### src/rtl/cntry_road_vehicle_detector_pkg.sv
`default_nettype none
// ============================================================================
// Package  : traffic_pkg
// Purpose  : Shared types for the highway/country-road signal controller.
// Revision : 1.0
// ============================================================================
package traffic_pkg;

  typedef enum logic [1:0] {
    red    = 2'd0,
    yellow = 2'd1,
    green  = 2'd2
  } signal_t;

  typedef enum logic [1:0] {
    IDLE    = 2'd0,
    REQUEST = 2'd1,
    SERVING = 2'd2,
    HOLDOFF = 2'd3
  } det_state_t;

  // Width of a counter holding 0..n-1, never narrower than one bit.
  function automatic int cnt_width(input int n);
    return (n <= 2) ? 1 : $clog2(n);
  endfunction

endpackage
`default_nettype wire

### src/rtl/cntry_road_vehicle_detector_loop_debounce.sv
`default_nettype none
// ============================================================================
// Module   : loop_debounce
// Purpose  : Synchronise and debounce one loop sensor; pulse on filtered rise.
// Revision : 1.0
// ============================================================================
module loop_debounce
  import traffic_pkg::*;
#(
  parameter int DEBOUNCE_CYCLES = 4
) (
  input  logic clk,
  input  logic reset,
  input  logic raw,
  output logic level,
  output logic rise_pulse
);

  localparam int CW = cnt_width(DEBOUNCE_CYCLES + 1);
  localparam logic [CW-1:0] CNT_LAST = CW'(DEBOUNCE_CYCLES - 1);

  logic          sync1_q, sync2_q;
  logic          level_q, level_d;
  logic          pulse_q, pulse_d;
  logic [CW-1:0] cnt_q, cnt_d;

  // Counter tracks consecutive synced samples that disagree with the filtered level.
  always_comb begin
    level_d = level_q;
    pulse_d = 1'b0;
    cnt_d   = '0;
    if (sync2_q != level_q) begin
      if (cnt_q == CNT_LAST) begin
        level_d = ~level_q;
        pulse_d = ~level_q;
      end else begin
        cnt_d = cnt_q + 1'b1;
      end
    end
  end

  always_ff @(posedge clk or posedge reset) begin
    if (reset) begin
      sync1_q <= 1'b0;
      sync2_q <= 1'b0;
      level_q <= 1'b0;
      pulse_q <= 1'b0;
      cnt_q   <= '0;
    end else begin
      sync1_q <= raw;
      sync2_q <= sync1_q;
      level_q <= level_d;
      pulse_q <= pulse_d;
      cnt_q   <= cnt_d;
    end
  end

  assign level      = level_q;
  assign rise_pulse = pulse_q;

endmodule
`default_nettype wire

### src/rtl/cntry_road_vehicle_detector.sv
`default_nettype none
// ============================================================================
// Module   : cntry_road_vehicle_detector
// Purpose  : Country-road loop front end: vehicle queue count and car request x.
// Revision : 1.0
// ============================================================================
module cntry_road_vehicle_detector
  import traffic_pkg::*;
#(
  parameter int DEBOUNCE_CYCLES  = 4,
  parameter int QUEUE_W          = 4,
  parameter int MAX_GREEN_CYCLES = 32,
  parameter int HOLDOFF_CYCLES   = 8
) (
  input  logic               clk,
  input  logic               reset,
  input  logic               arr_sensor_raw,
  input  logic               dep_sensor_raw,
  input  logic [1:0]         cntry_road_signal,
  output logic               x,
  output logic [QUEUE_W-1:0] car_count,
  output logic [1:0]         det_state_out,
  output logic               count_err
);

  localparam int GT_W = cnt_width(MAX_GREEN_CYCLES);
  localparam int HT_W = cnt_width(HOLDOFF_CYCLES);
  localparam logic [GT_W-1:0]    GT_LAST = GT_W'(MAX_GREEN_CYCLES - 1);
  localparam logic [HT_W-1:0]    HT_LAST = HT_W'(HOLDOFF_CYCLES - 1);
  localparam logic [QUEUE_W-1:0] CNT_MAX = '1;

  logic arr_ev, dep_ev;
  logic arr_level_unused, dep_level_unused;

  logic [QUEUE_W-1:0] car_count_q, car_count_d;
  logic               count_err_q, count_err_d;
  det_state_t         state_q, state_d;
  logic [GT_W-1:0]    green_timer_q, green_timer_d;
  logic [HT_W-1:0]    hold_timer_q, hold_timer_d;
  logic               x_q, x_d;

  logic is_green, is_red, cnt_nz;

  loop_debounce #(.DEBOUNCE_CYCLES(DEBOUNCE_CYCLES)) u_arr_debounce (
    .clk        (clk),
    .reset      (reset),
    .raw        (arr_sensor_raw),
    .level      (arr_level_unused),
    .rise_pulse (arr_ev)
  );

  loop_debounce #(.DEBOUNCE_CYCLES(DEBOUNCE_CYCLES)) u_dep_debounce (
    .clk        (clk),
    .reset      (reset),
    .raw        (dep_sensor_raw),
    .level      (dep_level_unused),
    .rise_pulse (dep_ev)
  );

  // Encoding 3 is not a legal aspect and is treated as red.
  assign is_green = (cntry_road_signal == green);
  assign is_red   = (cntry_road_signal != green) && (cntry_road_signal != yellow);
  assign cnt_nz   = (car_count_q != '0);

  always_comb begin
    car_count_d = car_count_q;
    count_err_d = count_err_q;
    if (arr_ev && !dep_ev) begin
      if (car_count_q == CNT_MAX) begin
        count_err_d = 1'b1;
      end else begin
        car_count_d = car_count_q + 1'b1;
      end
    end else if (dep_ev && !arr_ev) begin
      if (car_count_q == '0) begin
        count_err_d = 1'b1;
      end else begin
        car_count_d = car_count_q - 1'b1;
      end
    end
  end

  // Next-state logic; the hold timer only survives while in HOLDOFF.
  always_comb begin
    state_d       = state_q;
    green_timer_d = green_timer_q;
    hold_timer_d  = '0;
    case (state_q)
      IDLE: begin
        if (cnt_nz) state_d = REQUEST;
      end
      REQUEST: begin
        if (is_green) begin
          state_d       = SERVING;
          green_timer_d = '0;
        end else if (!cnt_nz) begin
          state_d = IDLE;
        end
      end
      SERVING: begin
        green_timer_d = green_timer_q + 1'b1;
        if (!cnt_nz || (green_timer_q == GT_LAST) || !is_green) state_d = HOLDOFF;
      end
      HOLDOFF: begin
        if (is_red) begin
          if (hold_timer_q == HT_LAST) begin
            state_d = IDLE;
          end else begin
            hold_timer_d = hold_timer_q + 1'b1;
          end
        end
      end
      default: state_d = IDLE;
    endcase
  end

  // x is registered from the next state so it never glitches on state decode.
  always_comb begin
    x_d = (state_d == REQUEST) || (state_d == SERVING);
  end

  always_ff @(posedge clk or posedge reset) begin
    if (reset) begin
      state_q       <= IDLE;
      green_timer_q <= '0;
      hold_timer_q  <= '0;
      x_q           <= 1'b0;
      car_count_q   <= '0;
      count_err_q   <= 1'b0;
    end else begin
      state_q       <= state_d;
      green_timer_q <= green_timer_d;
      hold_timer_q  <= hold_timer_d;
      x_q           <= x_d;
      car_count_q   <= car_count_d;
      count_err_q   <= count_err_d;
    end
  end

  assign x             = x_q;
  assign car_count     = car_count_q;
  assign det_state_out = state_q;
  assign count_err     = count_err_q;

endmodule
`default_nettype wire

### config.mk
export PLATFORM = ihp-sg13g2
export DESIGN_NAME = cntry_road_vehicle_detector
export DESIGN_NICKNAME = d
export VERILOG_FILES = /design/src/rtl/cntry_road_vehicle_detector_pkg.sv /design/src/rtl/cntry_road_vehicle_detector_loop_debounce.sv /design/src/rtl/cntry_road_vehicle_detector.sv
export SDC_FILE = /design/constraint.sdc
export NUM_CORES = 1
export LEC_CHECK = 0
export BUFFER_PORTS_ARGS = -buffer_cell sg13g2_buf_2
export CORE_MARGIN = 25
export CORE_UTILIZATION = 50
export DETAILED_ROUTE_END_ITERATION = 8
export GPL_ROUTABILITY_DRIVEN = 0
export PLACE_DENSITY = 0.72
export SYNTH_ARGS = -nofsm -noshare
export SYNTH_HDL_FRONTEND = slang
export SYNTH_SLANG_ARGS = --single-unit
### constraint.sdc
create_clock -name clk -period 1.6 [get_ports clk]
set_input_delay 0 -clock clk [delete_from_list [all_inputs] [get_ports clk]]
set_output_delay 0 -clock clk [all_outputs]
set_load 0.01 [all_outputs]
==> flow_summary.toml, run 1 <==
[global_routing]
grt_pass1_wl_um = 6420
grt_overflow_total = 0
grt_use_metal2_pct = 11.0
grtUsagemetal3_pct = 6.03
grt_usage_pct = 4.11
metal4_usage_pct = 0.0330
grt_pass1_vias = 1065
antenna_found_initial = 0
busiest_layer = "Metal2"
grt_max_degree = 9

[pwr]
power.leakage_nw = 136
finalPower_mw = 1.95
ir_drop_mv = 9.51
p_per_area_nw_per_um2 = 694

[timing]
skew_ns = 0.00268
post-route-min-period_ns = 0.894
drv_fanout = 0
slew_headroom_pct = 91.4
hold_viol_final = 0
report.final.slew_viol_count = 0
tightestPinTransition_ns = 0.215
worst_slack_ns = 0.706
period_share_pct = 55.9
setup_violations = 0
setup_tns_ns = 0
max_freq_mhz = 1120
rsz0062_at_grt = "no"
hold_ws_ns = 0.0803

[synth]
yosysUniqueCellTypes = 31
synth_flop_cell = "dfrbpq_1"
synth_seq_cells = 30
synth_top_cells_by_count = "30 x dfrbpq_1, 16 x nor2_1, 12 x o21ai_1, 10 x nand2_1, 8 x inv_1"
yosys.area.top_type = "dfrbpq_1"
synthTopCellsByArea = "dfrbpq_1 59%, nor2_1 4.7%, o21ai_1 4.4%, nand2_1 2.9%, xnor2_1 2.9%"
synth_fp_nets = 136
avgSynthCellArea_um2 = 19.1
yosysMostFrequentCell = "dfrbpq_1"
ys_warn_count = 1
syn-instance-count = 130
ys_seq_area_share_pct = 59.1
netlist.area_leader.share_pct = 59.1
synth_area_um2 = 2490

[setup_path]
r2r_cells = 4
crit-reg2reg-launch = "det_state_out[0]$_DFF_PP0_"
path_max_fanout = 8
ff2ff_setup_slack_ns = 0.71
criticalPathCategory = "reg -> reg"
end_kind = "flip-flop"
cp.arrival_ns = 0.99
cp.required_ns = 1.69
r2r-end = "green_timer_q[2]$_DFFE_PP0P_"
start_kind = "flip-flop"

[route]
drc_errors = 0
routed_wl_um = 3880
drtIter0Drc = 69
ant_nets = 0
wl_per_cell_um = 24.0
via_per_inst = 6.35
dr.pass1.iters = 4
num_vias = 1029

[die]
dieArea_um2 = 14500
die_w_um = 121
die_y_um = 121
tapCellCount = 0
start_util_pct = 52.5
core_region_area_um2 = 4740
rows = 18
ios = 14

[cts]
clk_latency_ns = 0.21
clk_path_buf_depth = 2
clkTransAtPathRegs_ns = 0.04
htreeDepth = 3
cts_hold_buf = 2
cts_buffers = 9
cts_tree = "built"
cts-root-buf = "buf_4"
clock_sinks = 30
cts_setup_buffers = 0
cts-resized-gates = 0

[hold_path]
worstHoldEndpoint = "det_state_out[1]$_DFF_PP0_"
min_path_cells = 4
min_from = "cntry_road_signal[1]"
hp-class = "in -> reg"

[layout]
postLayoutCoreUtil_pct = 59.2
final_cells = 162
nets = 168
antenna-diode-count = 0
area_delta_synth_final_pct = 12.8
post-route-cell-area_um2 = 2810
layout-drive-gt1-share_pct = 17.3

[place]
dp.cells = 149
place.detailed.hpwl_um = 2780
post-place-ws_ns = 0.724
numPortBuffers = 13
dpl_cell_area_um2 = 2630

[status]
status = "completed"

[flow_run]
maxCapViolations = 0
-- routing by layer --
layer	wire length (um)	vias up
Metal1	-	541
Metal2	2180	470
Metal3	1590	18
Metal4	110	0
Metal5	0	-
-- sequential cells by signal, summed over array words and instances, names as in the netlist --
| name | count |
|---|---|
| green_timer_q | 5 |
| u_arr_debounce.cnt_q | 3 |
| car_count | 4 |
| hold_timer_q | 3 |
| u_arr_debounce.level | 1 |
| x | 1 |
| u_dep_debounce.cnt_q | 3 |
| u_dep_debounce.level | 1 |
| u_dep_debounce.sync1_q | 1 |
| count_err | 1 |
| det_state_out | 2 |
| u_dep_debounce.rise_pulse | 1 |
| u_arr_debounce.rise_pulse | 1 |
| u_arr_debounce.sync2_q | 1 |
| u_dep_debounce.sync2_q | 1 |
| u_arr_debounce.sync1_q | 1 |
-- worst max path at each step --
stage                                   end  slack (ns)                  startpoint
4_1_cts          det_state_out[0]$_DFF_PP0_        0.71    car_count[2]$_DFFE_PP0P_
2_1_floorplan  green_timer_q[1]$_DFFE_PP0P_        0.78  det_state_out[0]$_DFF_PP0_
3_5_place_dp                    x$_DFF_PP0_        0.72    car_count[2]$_DFFE_PP0P_
5_1_grt            car_count[0]$_DFFE_PP0P_        0.61    car_count[3]$_DFFE_PP0P_
6_report       green_timer_q[2]$_DFFE_PP0P_        0.71  det_state_out[0]$_DFF_PP0_
3_3_place_gp     det_state_out[0]$_DFF_PP0_        0.74    car_count[2]$_DFFE_PP0P_
-- final cells by class --
| cell class | instances | area, um2 |
|---|---|---|
| clock inverters | 2 | 10.9 |
| inverters | 8 | 43.5 |
| flip-flops and latches | 30 | 1470 |
| clock buffers | 9 | 131 |
| multi-input cells | 91 | 949 |
| fillers | 247 | 1930 |
| repair buffers | 22 | 201 |
-- cells in the final DEF, fill, tap and decap left out, types with 2 or more instances in the layout --
cell type	Yosys	routed
nand3_1	7	7
nand2_1	10	10
nor3_1	3	3
nand2b_1	3	3
dlygate4sd3_1	0	2
or2_1	2	2
or3_1	3	3
buf_1	0	7
dfrbpq_1	30	30
buf_4	0	9
mux2_1	2	2
a21o_1	3	3
a21oi_1	6	6
nor2_1	16	16
o21ai_1	12	12
nand4_1	2	2
xor2_1	2	2
nor4_1	2	2
xnor2_1	5	5
inv_1	8	10
buf_2	0	13
-- kinds of logic after synthesis --
kind of cell           share of synthesized area [%]
flip-flops                                      59.1
AO/OA/AOI/OAI                                   9.12
AND/OR/NAND/NOR                                 21.2
buffers and inverters                           2.70
multiplexers                                    3.80
XOR/XNOR                                        4.09
-- critical path, stage by stage, from the launching register on --
cell	delay (ns)
dfrbpq_1	0.25
nand3b_1	0.16
mux2_2	0.20
o21ai_1	0.11
o21ai_1	0.06
-- power by group --
group,switching (mW),internal [mW],total (mW)
logic,0.109,0.117,0.226
clock network,0.176,0.209,0.384
registers,0.0974,1.24,1.34
total,0.382,1.56,1.95
(Power assumes the default switching activity.)
==> run 2: changes to the inputs <==
==> constraint.sdc (replaced) <==
create_clock -name clk -period 0.9 [get_ports clk]
set_input_delay 0 -clock clk [delete_from_list [all_inputs] [get_ports clk]]
set_output_delay 0 -clock clk [all_outputs]
set_load 0.01 [all_outputs]
==> run 2 against run 1 <==
  * Clock power increased by 74%
  * Critical endpoint is now det_state_out[0]$_DFF_PP0_
  * Cell area increased by 3.3%
  * Sequential share of layout area decreased by 1.6 points
  * Count of clock-buffer cells in the layout unchanged
  * Via count increased by 0.58%
  * Non-clock buffer count increased by 10
  * First-iteration DRC count increased by 32%
  * Final cell count increased by 6.2%
==> flow_summary.toml, run 2 (synthesized netlist as in run 1, its figures left out) <==
[timing]
setup_violations = 0
drv_fanout = 0
tightestPinTransition_ns = 0.222
period_share_pct = 93.7
max_freq_mhz = 1190
setup_tns_ns = 0
hold_ws_ns = 0.0928
post-route-min-period_ns = 0.844
skew_ns = 0.00423
report.final.slew_viol_count = 0
slew_headroom_pct = 91.1
hold_viol_final = 0

[place]
numPortBuffers = 13
place.detailed.hpwl_um = 2840

[setup_path]
end_kind = "flip-flop"
start_kind = "flip-flop"
criticalPathCategory = "reg -> reg"
r2r-end = "det_state_out[0]$_DFF_PP0_"
cp.arrival_ns = 0.93
crit-reg2reg-launch = "car_count[1]$_DFFE_PP0P_"
path_max_fanout = 6
cp.required_ns = 0.98
ff2ff_setup_slack_ns = 0.06
r2r_cells = 4

[global_routing]
grt_usage_pct = 3.98
grt_pass1_wl_um = 6210
antenna_found_initial = 0
grt_pass1_vias = 1065
grt_overflow_total = 0
grt_max_degree = 9

[die]
start_util_pct = 52.5
dieArea_um2 = 14500
tapCellCount = 0
ios = 14
core_region_area_um2 = 4740
die_y_um = 121
rows = 18
die_w_um = 121

[route]
wl_per_cell_um = 22.1
drc_errors = 0
drtIter0Drc = 91
via_per_inst = 6.02
dr.pass1.iters = 4
ant_nets = 0
routed_wl_um = 3800
num_vias = 1035

[pwr]
p_clk_share_pct = 19.3
power.share.sequential_pct = 67.7
finalPower_mw = 3.47
ir_drop_mv = 10.0
p_per_area_nw_per_um2 = 1200
pwr-share-comb_pct = 13.1
p_sw_mw = 0.667
power.leakage_nw = 132
netSwitchingFraction_pct = 19.2
p_int_mw = 2.80

[layout]
layout_common_cells = "29 x dfrbpq_1, 16 x buf_2, 15 x nor2_1, 14 x buf_1, 12 x o21ai_1"
top_register = "green_timer_q"
largest_reg_flops = 5
seq_area_um2 = 1470
postLayoutCoreUtil_pct = 61.2
layout-drive-gt1-share_pct = 20.3
multi_input_area_um2 = 962
antenna-diode-count = 0
n_fill_cell = 238
layout_commonest_cell = "dfrbpq_1"
area_delta_synth_final_pct = 16.6
nets = 178

[cts]
clk_path_buf_depth = 2
clock_sinks = 30
clkTransAtPathRegs_ns = 0.04
clk_latency_ns = 0.21
cts-root-buf = "buf_4"
htreeDepth = 3
cts_buffers = 9
cts_tree = "built"

[status]
status = "completed"

[hold_path]
hp-class = "in -> async"

[flow_run]
maxCapViolations = 0
-- run 2: power groups by stage --
stage               Sequential [mW]  Combinational [mW]  Clock [mW]
global route                   2.37               0.512       0.743
detailed placement             2.36               0.447           0
global placement               2.35               0.423           0
finish                         2.35               0.454       0.668
CTS                            2.35               0.454       0.690
floorplan                      2.36               0.288           0
-- run 2: cell type report --
type                            instances  area share [%]
Clock inverter                          2           0.376
Timing Repair Buffer                   32            9.64
Sequential cell                        30            50.8
Inverter                                8            1.50
Clock buffer                            9            4.51
Multi-Input combinational cell         91            33.2
-- run 2: critical path, stage by stage, from the launching register on --
cell	delay [ns]
dfrbpq_1	0.23
nor4_2	0.20
buf_2	0.13
or3_1	0.07
nand3_1	0.09
-- run 2: how the worst max path moves through the flow --
stage                                   endpoint  slack [ns]                  startpoint
floorplan           green_timer_q[1]$_DFFE_PP0P_        0.08  det_state_out[0]$_DFF_PP0_
global placement        car_count[2]$_DFFE_PP0P_        0.08    car_count[0]$_DFFE_PP0P_
detailed placement                   x$_DFF_PP0_        0.06    car_count[1]$_DFFE_PP0P_
CTS                   det_state_out[0]$_DFF_PP0_        0.05    car_count[1]$_DFFE_PP0P_
global route            car_count[0]$_DFFE_PP0P_      -0.004    car_count[3]$_DFFE_PP0P_
finish                det_state_out[0]$_DFF_PP0_        0.06    car_count[1]$_DFFE_PP0P_
-- run 2: what timing repair did --
item / CTS / global route
endpoints found under the hold margin: 2 / 0
hold buffers: 2 / 0
gates resized for setup: 0 / 5
setup buffers: 0 / 2
endpoints found under the setup margin: 0 / 5
-- run 2: metal layers --
metal,share of wire [%],routed length [um],up-vias,global-route usage [%]
Metal1,-,-,556,-
Metal2,57,2160,461,10.1
Metal3,42,1580,18,6.28
Metal4,1.4,53,0,0
Metal5,0,0,-,0
-- run 2: through the flow --
stage	instances	setup WS [ns]	area (um2)
2_1_floorplan	130	0.0848	2490
3_3_place_gp	157	0.0844	2690
3_5_place_dp	157	0.0636	2690
4_1_cts	170	0.0521	2860
5_1_grt	172	-0.00382	2900
6_report	172	0.0563	2900
==> run 3: changes to the inputs <==
--- a/config.mk
+++ b/config.mk
@@ -5,12 +5,13 @@
 export SDC_FILE = /design/constraint.sdc
 export NUM_CORES = 1
 export LEC_CHECK = 0
-export BUFFER_PORTS_ARGS = -buffer_cell sg13g2_buf_2
 export CORE_MARGIN = 25
 export CORE_UTILIZATION = 50
+export CTS_CLUSTER_SIZE = 5
 export DETAILED_ROUTE_END_ITERATION = 8
+export DONT_BUFFER_PORTS = 1
 export GPL_ROUTABILITY_DRIVEN = 0
-export PLACE_DENSITY = 0.72
+export PLACE_DENSITY = 0.68
 export SYNTH_ARGS = -nofsm -noshare
 export SYNTH_HDL_FRONTEND = slang
 export SYNTH_SLANG_ARGS = --single-unit
==> run 3 against run 2 <==
  * Combinational power is 11% lower
  * Fmax barely moved
  * Clock skew is 0.0016 ns higher
  * Count of clock-buffer cells in the layout stayed put
  * Cell area shrank 3.4%
  * Critical path depth is the same
  * First-iteration DRC count is 71% lower
  * Total power decreased by 1.1%
  * Via count is 4.5% lower
  * Final cell count decreased by 6.4%
  * Register-to-register slack barely moved
  * Critical path type unchanged
  * Highest routed layer unchanged
==> flow_summary.toml, run 3 (synthesized netlist as in run 1, its figures left out) <==
[setup_path]
max_stage_delay_ns = 0.19
start_kind = "flip-flop"
critPathBufInv = 0
cp_top_family = "simple AND/OR/NAND/NOR gates"
cp.required_ns = 0.99
end_kind = "flip-flop"
crit_chain = "nor2b_2 > and2_2 > nand2_2 > mux4_1"
path_max_fanout = 5
cp.arrival_ns = 0.94
criticalPathCategory = "reg -> reg"
slowest_stage = "dfrbpq_1"

[route]
routed_wl_um = 3420
num_vias = 988
ant_nets = 0
wl_per_cell_um = 21.3
drtIter0Drc = 26
dr.pass1.iters = 4
drc_errors = 0
via_per_inst = 6.14

[global_routing]
grt_max_degree = 9
metal4_usage_pct = 0
grtUsagemetal3_pct = 5.43
antenna_found_initial = 0
grt_overflow_total = 0
grt_pass1_wl_um = 5740
grt_pass1_vias = 1012
grt_usage_pct = 3.71
busiest_layer = "Metal2"
grt_use_metal2_pct = 9.94

[timing]
worst_slack_ns = 0.0570
setup_violations = 0
drv_fanout = 0
setup_tns_ns = 0
skew_ns = 0.00584
tightestPinTransition_ns = 0.205
post-route-min-period_ns = 0.843
report.final.slew_viol_count = 0
slew_headroom_pct = 91.8
hold_viol_final = 0
period_share_pct = 93.7
max_freq_mhz = 1190

[layout]
final_cells = 161
nets = 167
area_delta_synth_final_pct = 12.6
layout-drive-gt1-share_pct = 13.0
top_register = "green_timer_q"
largest_reg_flops = 5
layout_commonest_cell = "dfrbpq_1"
multi_input_area_um2 = 949
layout_common_cells = "28 x dfrbpq_1, 16 x nor2_1, 15 x buf_1, 12 x o21ai_1"
postLayoutCoreUtil_pct = 59.1
n_fill_cell = 235
seq_area_um2 = 1470
antenna-diode-count = 0

[die]
start_util_pct = 52.5
rows = 18
die_y_um = 121
tapCellCount = 0
ios = 14
core_region_area_um2 = 4740
dieArea_um2 = 14500
die_w_um = 121

[pwr]
netSwitchingFraction_pct = 18.9
ir_drop_mv = 8.07
p_per_area_nw_per_um2 = 1230
power.share.sequential_pct = 68.6
p_sw_mw = 0.650
power.leakage_nw = 139
p_int_mw = 2.78
finalPower_mw = 3.43
pwr-share-comb_pct = 11.8
p_clk_share_pct = 19.6

[place]
dp.cells = 147
place.detailed.hpwl_um = 2600
post-place-ws_ns = 0.0598
numPortBuffers = 0

[cts]
cts_tree = "built"
clock_sinks = 30
cts_buffers = 9
cts-root-buf = "buf_4"
clk_path_buf_depth = 2
clk_latency_ns = 0.22
clkTransAtPathRegs_ns = 0.04
htreeDepth = 3

[flow_run]
maxCapViolations = 0

[status]
status = "completed"

[hold_path]
hp-class = "in -> reg"
-- run 3: layout make-up --
cell class | instances | share of cell area, %
multi-input cells | 91 | 33.9
clock buffers | 9 | 4.67
repair buffers | 21 | 6.87
clock inverters | 2 | 0.389
inverters | 8 | 1.56
flip-flops and latches | 30 | 52.6
-- run 3: worst paths after layout --
path / from / endpoint / slack [ns] / cells past startpoint
max in group asynchronous: reset / green_timer_q[1]$_DFFE_PP0P_ / 0.57 / 3
hold / removal: cntry_road_signal[1] / hold_timer_q[2]$_DFF_PP0_ / 0.03 / 3
min in group asynchronous: reset / u_dep_debounce.cnt_q[2]$_DFF_PP0_ / 0.05 / 1
setup reg to reg: u_arr_debounce.rise_pulse$_DFF_PP0_ / car_count[2]$_DFFE_PP0P_ / 0.06 / 4
setup / recovery: u_arr_debounce.rise_pulse$_DFF_PP0_ / car_count[2]$_DFFE_PP0P_ / 0.06 / 4
hold reg to reg: u_dep_debounce.sync1_q$_DFF_PP0_ / u_dep_debounce.sync2_q$_DFF_PP0_ / 0.20 / 0
-- run 3: power groups by stage --
stage	sequential, mW	clock, mW	combinational [mW]
final	2.35	0.674	0.405
after global routing	2.38	0.742	0.465
after CTS	2.36	0.692	0.411
after detailed placement	2.38	0	0.398
after global placement	2.37	0	0.388
after floorplan	2.36	0	0.288
-- run 3: layer usage --
metal | wire length [um] | share of wire [%]
Metal2 | 1940 | 57
Metal5 | 0 | 0
Metal3 | 1450 | 42
Metal4 | 39 | 1.1
-- run 3: tightest hold or removal path: cells and delay by family --
family / cells / cell delay, ns
simple gates: 3 / 0.21
-- run 3: timing repair --
action,in CTS,in global routing
gates resized for setup,0,4
hold endpoints to repair,2,0
endpoints found under the setup margin,0,6
setup buffers,0,1
hold buffers,2,0
-- run 3: stage by stage --
| step | hold slack [ns] | area, um2 |
|---|---|---|
| 3_5_place_dp | 0.0325 | 2610 |
| 5_1_grt | 0.0357 | 2800 |
| 2_1_floorplan | 0.0322 | 2490 |
| 3_3_place_gp | 0.0325 | 2610 |
| 4_1_cts | 0.0270 | 2790 |
| 6_report | 0.0273 | 2800 |
